**src/rtl/hssl_lpbk_tester.sv**
```systemverilog
// rtl/hssl_lpbk_tester.sv - multi-channel LFSR loopback traffic generator and checker (optional LPBK_ERR_INJECT_EN)
module hssl_lpbk_tester #(
    parameter int NUM_CH    = 2,
    parameter int CNT_W     = 16,
    parameter int DRAIN_CYC = 64
) (
    input  logic                    clk,
    input  logic                    reset,
    input  logic                    start,
    input  logic                    stop,
    input  logic [31:0]             cfg_words,
    output logic [NUM_CH*32-1:0]    tx_data,
    output logic [NUM_CH-1:0]       tx_vld,
    input  logic [NUM_CH-1:0]       tx_rdy,
    input  logic [NUM_CH*32-1:0]    rx_data,
    input  logic [NUM_CH-1:0]       rx_vld,
    output logic                    busy,
    output logic                    done,
    output logic [NUM_CH-1:0]       lock,
    output logic [NUM_CH*CNT_W-1:0] err_cnt
`ifdef LPBK_ERR_INJECT_EN
    ,
    input  logic [NUM_CH-1:0]       err_inj
`endif
);

    localparam logic [31:0] POLY       = 32'h80200003;
    localparam logic [31:0] SEED       = 32'hACE10000;
    localparam logic [31:0] DRAIN_LAST = 32'(DRAIN_CYC - 1);

    typedef enum logic [1:0] {
        S_IDLE  = 2'd0,
        S_RUN   = 2'd1,
        S_DRAIN = 2'd2,
        S_DONE  = 2'd3
    } state_t;

    state_t            state;
    state_t            state_nx;
    logic [31:0]       words_q;
    logic [31:0]       drain_cnt;
    logic [31:0]       sent_q [NUM_CH];
    logic [31:0]       lfsr_q [NUM_CH];
    logic [31:0]       exp_q  [NUM_CH];
    logic [CNT_W-1:0]  err_q  [NUM_CH];
    logic [NUM_CH-1:0] lock_q;
    logic [NUM_CH-1:0] more;
    logic [NUM_CH-1:0] hs;
    logic [NUM_CH-1:0] flip_q;
    logic              start_go;
    logic              chk_en;
    logic              all_sent;

    function automatic logic [31:0] lfsr_next(input logic [31:0] x);
        return {1'b0, x[31:1]} ^ (x[0] ? POLY : 32'h0);
    endfunction

    // A start is only honoured when no test is in flight
    assign start_go = start && (state == S_IDLE || state == S_DONE);
    assign chk_en   = (state == S_RUN) || (state == S_DRAIN);
    assign all_sent = ~|more;
    assign busy     = chk_en;
    assign done     = (state == S_DONE);
    assign lock     = lock_q;

    // Per-channel transmit qualifiers, payload masking and counter flattening
    always_comb begin
        more    = '0;
        hs      = '0;
        tx_vld  = '0;
        tx_data = '0;
        err_cnt = '0;
        for (int c = 0; c < NUM_CH; c++) begin
            more[c]                     = sent_q[c] < words_q;
            tx_vld[c]                   = (state == S_RUN) && more[c];
            hs[c]                       = tx_vld[c] && tx_rdy[c];
            tx_data[32*c +: 32]         = tx_vld[c] ? (lfsr_q[c] ^ {31'b0, flip_q[c]}) : 32'h0;
            err_cnt[CNT_W*c +: CNT_W]   = err_q[c];
        end
    end

    // Next-state decode for the test sequencer
    always_comb begin
        state_nx = state;
        case (state)
            S_IDLE, S_DONE: begin
                if (start) begin
                    state_nx = (cfg_words == 32'd0) ? S_DRAIN : S_RUN;
                end
            end
            S_RUN: begin
                if (stop || all_sent) begin
                    state_nx = S_DRAIN;
                end
            end
            S_DRAIN: begin
                if (drain_cnt == DRAIN_LAST) begin
                    state_nx = S_DONE;
                end
            end
            default: state_nx = S_IDLE;
        endcase
    end

    // Sequencer state register
    always_ff @(posedge clk) begin
        if (reset) begin
            state <= S_IDLE;
        end else begin
            state <= state_nx;
        end
    end

    // Counts cycles spent in DRAIN so late loopback words are still checked
    always_ff @(posedge clk) begin
        if (reset || state != S_DRAIN) begin
            drain_cnt <= '0;
        end else begin
            drain_cnt <= drain_cnt + 32'd1;
        end
    end

    // Generators advance on handshake; checkers self-seed from the first received word
    always_ff @(posedge clk) begin
        if (reset) begin
            words_q <= '0;
            lock_q  <= '0;
            for (int c = 0; c < NUM_CH; c++) begin
                sent_q[c] <= '0;
                lfsr_q[c] <= '0;
                exp_q[c]  <= '0;
                err_q[c]  <= '0;
            end
        end else if (start_go) begin
            words_q <= cfg_words;
            lock_q  <= '0;
            for (int c = 0; c < NUM_CH; c++) begin
                sent_q[c] <= '0;
                lfsr_q[c] <= SEED | 32'(c);
                err_q[c]  <= '0;
            end
        end else begin
            for (int c = 0; c < NUM_CH; c++) begin
                if (hs[c]) begin
                    sent_q[c] <= sent_q[c] + 32'd1;
                    lfsr_q[c] <= lfsr_next(lfsr_q[c]);
                end
                if (chk_en && rx_vld[c]) begin
                    if (!lock_q[c]) begin
                        lock_q[c] <= 1'b1;
                        exp_q[c]  <= lfsr_next(rx_data[32*c +: 32]);
                    end else begin
                        if (rx_data[32*c +: 32] != exp_q[c] && err_q[c] != {CNT_W{1'b1}}) begin
                            err_q[c] <= err_q[c] + 1'b1;
                        end
                        exp_q[c] <= lfsr_next(exp_q[c]);
                    end
                end
            end
        end
    end

`ifdef LPBK_ERR_INJECT_EN
    // Holds a requested bit-0 flip until the next word on that channel is accepted
    always_ff @(posedge clk) begin
        if (reset) begin
            flip_q <= '0;
        end else begin
            flip_q <= (flip_q & ~hs) | err_inj;
        end
    end
`else
    assign flip_q = '0;
`endif

endmodule

```
**config.mk**
```make
export PLATFORM = ihp-sg13g2
export DESIGN_NAME = hssl_lpbk_tester
export DESIGN_NICKNAME = d
export VERILOG_FILES = /design/src/rtl/hssl_lpbk_tester.sv
export SDC_FILE = /design/constraint.sdc
export NUM_CORES = 1
export LEC_CHECK = 0
export BUFFER_PORTS_ARGS = -buffer_cell sg13g2_buf_1
export CAP_MARGIN = 0
export CORE_MARGIN = 20
export CORE_UTILIZATION = 57
export CTS_CLUSTER_SIZE = 6
export DETAILED_ROUTE_END_ITERATION = 7
export PLACE_DENSITY = 0.81
export SKIP_CTS_REPAIR_TIMING = 1
export SYNTH_ARGS = -nofsm -noshare
export SYNTH_HDL_FRONTEND = slang
export SYNTH_SLANG_ARGS = --single-unit
```
**constraint.sdc**
```tcl
create_clock -name clk -period 2.23 [get_ports clk]
set_input_delay 0 -clock clk [delete_from_list [all_inputs] [get_ports clk]]
set_output_delay 0 -clock clk [all_outputs]
set_load 0.02 [all_outputs]
```
Word-level counts from Yosys, hierarchy flattened
Memories as Yosys holds them, arrays and structs flattened.
Index checks and enable logic that the tools add are counted.

word-level totals
  register bits after elaboration = 68
  memory bits (writable) = 224
  output and inout bits = 102
  logic and storage cells = 144
  memories = 4

memory list
  name    words  bits a word  rd ports  clocked after Yosys merged registers in  write ports  line  text
  exp_q   2      32           2         0                                        2            44    logic [31:0] exp_q [NUM_CH];
  lfsr_q  2      32           2         0                                        2            43    logic [31:0] lfsr_q [NUM_CH];
  sent_q  2      32           2         0                                        2            42    logic [31:0] sent_q [NUM_CH];
  err_q   2      16           2         0                                        2            45    logic [CNT_W-1:0] err_q [NUM_CH];

operators by class
  $add $sub $neg = 5
  order comparisons = 2
  equal/unequal tests = 12
  mux-type cells = 74
  bitwise operators = 22
  reductions and logical operators = 20

operator list
  operator               count
  $mux 32                20
  $xor 31x32->32         6
  $add 32x1->32 const B  3
  $lt 32x32->1           2
  $mux 16                4
  $ne 32x32->1           2
  $mux 1                 45
  $add 16x1->16 const B  2
  $eq 32x6->1 const B    1
  $logic_not 32->1       1
  $ne 16x16->1 const B   2
  $or 1x1->1             16
  $logic_and 1x1->1      9
  $mux 2                 4
  $pmux 2 s3             1
  $reduce_or 2->1        3
  $eq 2x2->1 const B     2
  $logic_or 1x1->1       4
  $ne 2x1->1 const B     2
  $ne 2x2->1 const B     2
  $reduce_and 3->1       1
  $eq 2x1->1 const B     1
  $logic_not 2->1        1
  $logic_not 1->1        1

Depth between registers and ports, before layout
Gate-level depths: netlist of the first run.
An unclocked memory read counts as a cell.

  depth in word-level cells = 10
  gate-level depth with buffers = 13
  mapped depth without buffers = 9

Worst setup path after synthesis of the first run
OpenSTA, ideal clock, no wires.

  path type = register -> register
  start point = memory sent_q[1][2] (netlist: sent_q[0][34])
  end point = memory sent_q[1][24] (netlist: sent_q[0][56])
  data arrival time = 1608 ps
  setup slack = 500 ps
  stages on the path, launching flop included = 13
  path buffers = 5
  period minus slack after synthesis = 1730 ps
  cell sequence = dfrbpq_1 -> buf_8 -> nand4_1 -> buf_4 -> or4_1 -> buf_4 -> nor4_2 -> and4_1 -> buf_8 -> nand3b_1 -> buf_4 -> nor3_2 -> mux2_1

RTL lines
  what         line
  from (decl)  42

==> results of run 1 <==
-- worst paths after layout --
kind	startpoint	end	slack (ns)	depth (start not counted)
min	rx_data[14]	exp_q[0][13]$_SDFFCE_PN0P_	-0.02	5
max	words_q[29]$_SDFFE_PP0P_	sent_q[0][55]$_SDFFCE_PN0P_	0.13	12
max reg2reg	words_q[29]$_SDFFE_PP0P_	sent_q[0][55]$_SDFFCE_PN0P_	0.13	12
min reg2reg	err_q[0][31]$_SDFFCE_PN0P_	err_q[0][31]$_SDFFCE_PN0P_	0.30	2
-- worst max-delay path, stage by stage, from the launching register on --
cell,delay [ns]
dfrbpq_1,0.23
nor2b_1,0.11
nor4_1,0.21
and4_1,0.21
nand4_1,0.14
a221oi_1,0.17
buf_2,0.14
buf_1,0.11
buf_2,0.15
nand3b_1,0.13
buf_1,0.18
or3_1,0.12
a21oi_1,0.07
-- where the power goes --
group	total (mW)	switching (mW)	internal (mW)
Sequential	7.71	0.208	7.51
Clock	5.67	1.76	3.91
Combinational	1.91	1.19	0.717
Total	15.3	3.16	12.1
-- area by class of cell --
| class | count | area (sq um) | share of cell area |
|---|---|---|---|
| Timing Repair Buffer | 461 | 4166 | 0.1088 |
| Sequential cell | 292 | 14310 | 0.3735 |
| Tie cell | 292 | 2119 | 0.05533 |
| Clock buffer | 65 | 2752 | 0.07186 |
| Clock inverter | 1 | 7.258 | 0.0001895 |
| Multi-Input combinational cell | 1472 | 14480 | 0.3780 |
| Inverter | 85 | 471.7 | 0.01232 |
-- cells in the final DEF (no fill, tap or decap), types with 57 or more instances in the layout --
cell	count
buf_1	356
tiehi	292
dfrbpq_1	291
a21oi_1	219
nand2_1	213
nor2_1	199
xnor2_1	113
and2_1	112
nand3_1	101
o21ai_1	89
inv_1	82
dlygate4sd3_1	82
nand4_1	57
-- logic make-up (layout without fill, tap and decap cells) --
logic type,Yosys count,count (layout),share of synthesized area
AOI/OAI and AO/OA,371,371,0.1128
xor gates and xnor gates,157,157,0.07221
buffers and inverters,335,612,0.08894
DFF,292,292,0.4533
muxes,32,32,0.01840
other,1,292,0.0002300
and+or+nand+nor,912,912,0.2542
-- sequential cells by signal, indices dropped and copies added (netlist names) --
name and count:
drain_cnt 32, err_q 32, exp_q 64, lfsr_q 64
lock 2, sent_q 64, state 2, words_q 32
-- through the flow --
stage	hold WS (ns)	setup TNS (ns)	cells	worst slack, ns
2_1_floorplan	0.1058	0	2391	0.5002
3_3_place_gp	0.1821	0	2514	0.2309
3_5_place_dp	0.1969	0	2514	0.1376
4_1_cts	-0.1681	-6.185	2580	-0.2404
5_1_grt	-0.02187	-0.002665	2668	-0.002665
6_report	-0.01669	0	2668	0.1282
-- layer usage --
layer / global-route usage / part of all wire / routed length, microns
Metal3: 0.1571 / 0.40 / 26470
Metal4: 0.004169 / 0.054 / 3553
Metal5: 0 / 0.0015 / 100
Metal2: 0.2806 / 0.55 / 36240
==> results.cfg, run 1 <==
[status]
status = finished, violations left
violations = negative hold slack

[timing]
skew_ns = 0.01817
relSlewSlack = 0.8232
drv_slew = 0
hold_viol_final = 3
drv_fanout = 0
holdWs_ns = -0.01669
worstMarginPinSlew_ns = 0.4433
max_freq_mhz = 475.8
setup_viol = 0
period_needed_ns = 2.102
post-route-period-util = 0.9425

[detailed_routing]
wl_per_cell_microns = 24.88
drt_iter0_drc = 1027
dr.pass1.iters = 5
drc = 0
antenna_left = 0
wirelength_microns = 66370
vias = 15771
via_per_inst = 5.911

[clock_tree]
htree_levels = 3
root_buffer = buf_8
cts.sinks = 292
path_clk_slew_ns = 0.03
numCtsBuffers = 58
cts_buffer_depth = 3
cts_tree = built
clkLatencyLatePin_ns = 0.33

[layout]
utilization = 0.7077
drive_gt1_frac = 0.04348
design_area_sq_mm = 0.03830
synthToLayoutAreaGrowth_pct = 21.36
nNetsFinal = 2766
fillers = 2418
antenna_cells = 0

[power]
peakVddDrop_mv = 7.671
power.leakage_nw = 1238
power.total_mw = 15.29
power_density_mw_per_mm2 = 399.3

[placed_design]
gp_congestion = 0.5435
hpwlAfterDp_microns = 50170
placed_area_sq_mm = 0.03410
io_buffers = 205

[yosys]
yosysTopAreaCellShare = 0.4533
syn_area_sq_mm = 0.03156
synth_area_per_cell_sq_um = 15.03
synth_ff_type = dfrbpq_1
synth_warnings = 1
ys_ff_latch = 292
yosysMostFrequentCell = dfrbpq_1
ys_top_cells_by_area = dfrbpq_1 45%, a21oi_1 6.3%, xnor2_1 5.2%
yosys-top-cells-count = 292 x dfrbpq_1, 220 x a21oi_1, 213 x nand2_1, 200 x nor2_1, 161 x buf_1
yosysUniqueCellTypes = 38
ys_seq_area_frac = 0.4533
synth_area_leader_cell = dfrbpq_1
synthCells = 2100

[floorplan]
die_x_microns = 275.3
rows = 61
die-area_sq_mm = 0.07580
die_height_microns = 275.3
tap_cells = 0
io_pins = 206
fp.coreArea_sq_mm = 0.05412
initial_utilization = 0.5832

[job]
drv_cap = 0

[worst_setup_path]
crit_type = reg2reg
cp-end-kind = flip-flop
worstPathRequired_ns = 2.43
crit_fanout = 8
cp-start-kind = flip-flop
crit_arrival_ns = 2.30

[global_route]
antenna_found_initial = 0
grt_pass1_wl_microns = 99760
grt_pass1_vias = 15091
grt_max_degree = 9
grt_use_total = 0.1071
grt-ovfl-total = 0

[worst_hold_path]
hold_path_class = in2reg
Note: power is estimated with default switching activity, not from simulation.
==> inputs of run 2 (changes only) <==
Settings changed: ABC_AREA set to 1, PLACE_DENSITY 0.81 to 0.82.
==> run 2 against run 1 <==
The run ends with negative setup slack unresolved. Clock-buffer cell count unchanged. Die area down 8.1%. Flip-flop and latch count unchanged. Synthesized area down 9.5%. Largest cell class is now flip-flops and latches. Combinational power up 54%. Critical path depth up 4. Total power up 10%. Synthesized cell count down 4.8%. Largest power group unchanged. Via count up 0.60%. Global-route usage up 0.14 points. Maximum frequency down 5.8%.
==> results.cfg, run 2 <==
[layout]
fillers = 2067
synthToLayoutAreaGrowth_pct = 31.52
reg.largest.list = exp_q: 64 flops, lfsr_q: 64 flops, sent_q: 64 flops
drive_gt1_frac = 0.07510
seqCellArea_sq_mm = 0.01432
antenna_cells = 0
nNetsFinal = 2841
final_common_cell = buf_1
multi_input_area_sq_mm = 0.01180
final_cell_mix = 362 x buf_1, 297 x inv_1, 292 x tiehi
design_area_sq_mm = 0.03758

[yosys]
yosysTopAreaCellShare = 0.5007
synthCells = 1999
yosysUniqueCellTypes = 31
synth_area_per_cell_sq_um = 14.29
ys_top_cells_by_area = dfrbpq_1 50%, o21ai_1 6.6%, nand2_1 6.6%
ys_ff_latch = 292
yosysMostFrequentCell = inv_1
ys_seq_area_frac = 0.5007
yosys-top-cells-count = 299 x inv_1, 292 x dfrbpq_1, 259 x nand2_1, 225 x nor2_1, 209 x o21ai_1
synth_area_leader_cell = dfrbpq_1
synth_ff_type = dfrbpq_1
synth_warnings = 1
syn_area_sq_mm = 0.02857

[detailed_routing]
via_per_inst = 5.784
antenna_left = 0
wirelength_microns = 64580
vias = 15865
drc = 0
wl_per_cell_microns = 23.54
dr.pass1.iters = 5
drt_iter0_drc = 1038

[placed_design]
placed_area_sq_mm = 0.03240
io_buffers = 205
gp_congestion = 0.5451
hpwlAfterDp_microns = 46480
pre_cts_ws_ns = -0.1031

[worst_setup_path]
crit_type = reg2reg
crit_chain = nand3_1 > nor2_2 > nand4_1 > nor3_2 > nand4_1 > nor3_2 > nand4_1 > buf_2 > nor2_2 > nand3_1 > nor3_2 > nand4_1 > nand2_1 > nand2_1 > nand3_1 > nand2_1
crit_family = simple AND/OR/NAND/NOR gates
crit_fanout = 4
worstPathRequired_ns = 2.44
crit_arrival_ns = 2.44
slowest_stage = dfrbpq_2
critPathBufInv = 1
cp-start-kind = flip-flop
path_common_cell = nand4_1
cp_slowest_stage_delay_ns = 0.20
cp-end-kind = flip-flop

[timing]
setup_viol = 2
worstMarginPinSlew_ns = 0.4311
worst_slack_ns = -0.002152
rsz0062_at_grt = true
relSlewSlack = 0.8281
drv_fanout = 0
skew_ns = 0.01140
period_needed_ns = 2.232
hold_viol_final = 0
max_freq_mhz = 448.0
post-route-period-util = 1.001
drv_slew = 0

[floorplan]
fp.coreArea_sq_mm = 0.04904
initial_utilization = 0.5826
die-area_sq_mm = 0.06964
io_pins = 206
tap_cells = 0
die_height_microns = 263.9
rows = 58
die_x_microns = 263.9

[clock_tree]
cts_tree = built
cts.sinks = 292
htree_levels = 3
clkLatencyLatePin_ns = 0.33
cts_buffer_depth = 3
root_buffer = buf_8
numCtsBuffers = 58
path_clk_slew_ns = 0.03

[status]
violations = negative setup slack
status = finished, violations left

[power]
peakVddDrop_mv = 23.21
power.leakage_nw = 975.6
power_density_mw_per_mm2 = 448.6

[global_route]
use_metal2 = 0.2772
grt_pass1_wl_microns = 92350
grt_max_degree = 9
grt_pass1_vias = 14652
metal4_usage = 0.005614
grt_use_total = 0.1085
grt-busiest-layer = Metal2
grtUsagemetal3 = 0.1638
grt-ovfl-total = 0
antenna_found_initial = 0

[job]
drv_cap = 0

[worst_hold_path]
hold_path_class = in2reg
[run 2: worst reg2reg max path, stage delays in order (launching register included)]
cell	delay, ns
dfrbpq_2	0.20
nand3_1	0.12
nor2_2	0.11
nand4_1	0.17
nor3_2	0.13
nand4_1	0.17
nor3_2	0.17
nand4_1	0.16
buf_2	0.13
nor2_2	0.09
nand3_1	0.19
nor3_2	0.17
nand4_1	0.11
nand2_1	0.06
nand2_1	0.05
nand3_1	0.04
nand2_1	0.04
[run 2: layout make-up]
class / instances / area share
Multi-Input combinational cell: 1279 / 0.3140
Sequential cell: 292 / 0.3812
Timing Repair Buffer: 514 / 0.1313
Inverter: 300 / 0.04370
Tie cell: 292 / 0.05640
Clock inverter: 1 / 0.0001931
Clock buffer: 65 / 0.07325
[run 2: cell families (layout without fill, tap and decap cells)]
kind of cell	Yosys count	in the layout	share of synthesized area
DFF	292	292	0.5007
xor gates and xnor gates	68	68	0.03455
buffers and inverters	427	880	0.09241
and+or+nand+nor	791	791	0.2307
other	1	292	0.0002540
AOI/OAI and AO/OA	420	420	0.1414
[run 2: path summary, 6_finish.rpt]
check | startpoint | to | slack (ns) | cells after the start
setup / recovery | sent_q[0][4]$_SDFFCE_PN0P_ | sent_q[0][29]$_SDFFCE_PN0P_ | -0.002 | 16
hold / removal | rx_data[2] | exp_q[0][1]$_SDFFCE_PN0P_ | 0.006 | 4
setup reg to reg | sent_q[0][4]$_SDFFCE_PN0P_ | sent_q[0][29]$_SDFFCE_PN0P_ | -0.002 | 16
hold reg to reg | drain_cnt[0]$_SDFF_PP0_ | drain_cnt[0]$_SDFF_PP0_ | 0.26 | 1
[run 2: through the flow]
step	setup TNS (ns)	hold WS [ns]	total power, mW	util	std cells
after floorplan	0	0.09939	9.903	-	2290
after global placement	0	0.1814	10.73	0.6607	2524
after detailed placement	-0.7100	0.1836	10.83	0.6607	2524
after CTS	-1.081	-0.1774	16.49	0.7170	2590
after global routing	-2.802	0.01194	17.42	0.7662	2743
final	-0.003160	0.005773	16.86	0.7662	2743
[run 2: layer usage]
metal   routed length [microns]  part of all wire
Metal5                       34           0.00053
Metal4                     4470             0.069
Metal3                    25640              0.40
Metal2                    34440              0.53
[run 2: power breakdown]
group	internal, mW	switching [mW]
clock network	3.91	1.73
registers	7.95	0.306
logic	1.08	1.88
==> inputs of run 3 (changes only) <==
Settings changed: BUFFER_PORTS_ARGS -buffer_cell sg13g2_buf_1 to unset, DONT_BUFFER_PORTS set to 1, GPL_ROUTABILITY_DRIVEN set to 0, PLACE_DENSITY 0.82 to 0.76.
==> run 3 against run 2 <==
The run still ends with negative setup slack unresolved. Final cell count decreased by 7.4%. Via count shrank 4.8%. Non-clock buffer count shrank 203. Register-to-register slack got worse by 0.04 ns. Sequential share of layout area rose by 1.4 points. Design area shrank 3.6%. Die area did not move. Clock skew hardly changed. Critical path type unchanged. Critical endpoint is now sent_q[0][28]$_SDFFCE_PN0P_.
==> results.cfg, run 3 (synthesis results as in run 2) <==
[power]
intPower_mw = 12.82
p_comb_frac = 0.167
power.total_mw = 16.71
power.leakage_nw = 1035
p_sw_mw = 3.898
seqPwrFrac = 0.495
power_density_mw_per_mm2 = 461.5
clkPwrFrac = 0.338
peakVddDrop_mv = 20.84
netSwitchingFraction = 0.2332

[timing]
post-route-period-util = 1.018
drv_fanout = 0
rsz0062_at_grt = true
relSlewSlack = 0.7858
setup_viol = 3
drv_slew = 0
period_needed_ns = 2.270
holdWs_ns = 0.02806
max_freq_mhz = 440.5
skew_ns = 0.01127
worstMarginPinSlew_ns = 0.5371
worst_slack_ns = -0.04039
hold_viol_final = 0

[worst_setup_path]
crit_end = sent_q[0][28]$_SDFFCE_PN0P_
slowest_stage = nand4_1
crit_start = sent_q[0][1]$_SDFFCE_PN0P_
cp_slowest_stage_delay_ns = 0.22
worstReg2RegStart = sent_q[0][1]$_SDFFCE_PN0P_
cp-start-kind = flip-flop
crit_arrival_ns = 2.48
crit_type = reg2reg
crit_fanout = 5
r2r_cells = 16
rrSetupSlack_ns = -0.04
path_common_cell = nand4_1
crit_family = simple AND/OR/NAND/NOR gates
cp.depth = 16
critPathBufInv = 1
crit_chain = nand3_1 > nor2_2 > nand4_1 > nor3_2 > nand4_1 > nor3_2 > nand4_1 > buf_1 > nor2_2 > nand3_1 > nor3_2 > nand4_1 > nand2_1 > nand2_1 > nand3_1 > nand2_1
r2r_end = sent_q[0][28]$_SDFFCE_PN0P_
cp-end-kind = flip-flop
worstPathRequired_ns = 2.44

[floorplan]
tap_cells = 0
rows = 58
io_pins = 206
die-area_sq_mm = 0.06964
initial_utilization = 0.5826
fp.coreArea_sq_mm = 0.04904
die_x_microns = 263.9
die_height_microns = 263.9

[layout]
synthToLayoutAreaGrowth_pct = 26.75
final_common_cell = inv_1
final_cell_mix = 293 x inv_1, 292 x tiehi, 283 x dfrbpq_1
nNetsFinal = 2638
reg.largest.list = exp_q: 64 flops, lfsr_q: 64 flops, sent_q: 64 flops
design_area_sq_mm = 0.03622
antenna_cells = 0
drive_gt1_frac = 0.09488

[global_route]
grt-ovfl-total = 0
grt_pass1_wl_microns = 88170
use_metal2 = 0.2712
grt_use_total = 0.1047
grt_max_degree = 9
grt_pass1_vias = 13704
grtUsagemetal3 = 0.1570
antenna_found_initial = 0
grt-busiest-layer = Metal2
metal4_usage = 0.003182

[clock_tree]
numCtsBuffers = 58
cts_tree = built
cts.sinks = 292
cts_buffer_depth = 3
root_buffer = buf_8
path_clk_slew_ns = 0.02
clkLatencyLatePin_ns = 0.33
htree_levels = 3

[detailed_routing]
drc = 0
drt_iter0_drc = 1020
dr.pass1.iters = 5
vias = 15100
via_per_inst = 5.945
antenna_left = 0
wl_per_cell_microns = 24.79
wirelength_microns = 62980

[status]
violations = negative setup slack
status = finished, violations left

[placed_design]
io_buffers = 0
hpwlAfterDp_microns = 44740
placed_area_sq_mm = 0.03089

[job]
drv_cap = 0

[worst_hold_path]
hold_path_class = in2reg
## run 3: worst reg2reg max path, delay by kind of cell, from the launching register on
kind / cells / stage delay [ns]
buf+inv: 1 / 0.13
flops: 1 / 0.20
simple gates: 15 / 1.84
## run 3: metrics by stage
stage          std cells    util  worst slack, ns  TNS [ns]
3_5_place_dp        2319  0.6300         -0.08255   -0.6820
4_1_cts             2385  0.6863          -0.1160    -1.351
2_1_floorplan       2290       -          0.07006         0
5_1_grt             2540  0.7385          -0.2343    -3.273
6_report            2540  0.7385         -0.04039   -0.1157
3_3_place_gp        2318  0.6298         0.008307         0
## run 3: per-layer routing
layer	vias up	wire length, microns
Metal1	7567	-
Metal2	6875	33610
Metal3	650	25300
Metal4	8	4041
Metal5	-	28
## run 3: worst min-delay path by stage
stage	start	to	slack, ns	cells past startpoint
after floorplan	cfg_words[10]	words_q[10]$_SDFFE_PP0P_	0.1	2
after global placement	reset	state[1]$_SDFFE_PP0P_	0.08	1
after detailed placement	reset	state[1]$_SDFFE_PP0P_	0.08	1
after CTS	reset	state[1]$_SDFFE_PP0P_	-0.28	1
after global routing	tx_rdy[0]	sent_q[0][24]$_SDFFCE_PN0P_	0.03	4
final	reset	err_q[0][19]$_SDFFCE_PN0P_	0.03	5
## run 3: area by class of cell
| class | count | area [sq um] |
|---|---|---|
| sequential | 292 | 14320 |
| clock inverter | 1 | 7.258 |
| inverter | 300 | 1646 |
| fill | 2174 | 12820 |
| tie | 292 | 2119 |
| timing repair buffer | 311 | 3409 |
| clock buffer | 65 | 2752 |
| multi-input combinational | 1279 | 11960 |
## run 3: power by group through the flow
stage | Clock [mW] | Sequential, mW | Combinational [mW]
final | 5.66 | 8.27 | 2.79
after global routing | 5.89 | 8.32 | 3.09
after CTS | 5.69 | 8.26 | 2.40
after detailed placement | 0 | 8.31 | 2.37
after global placement | 0 | 8.30 | 2.30
after floorplan | 0 | 8.20 | 1.70
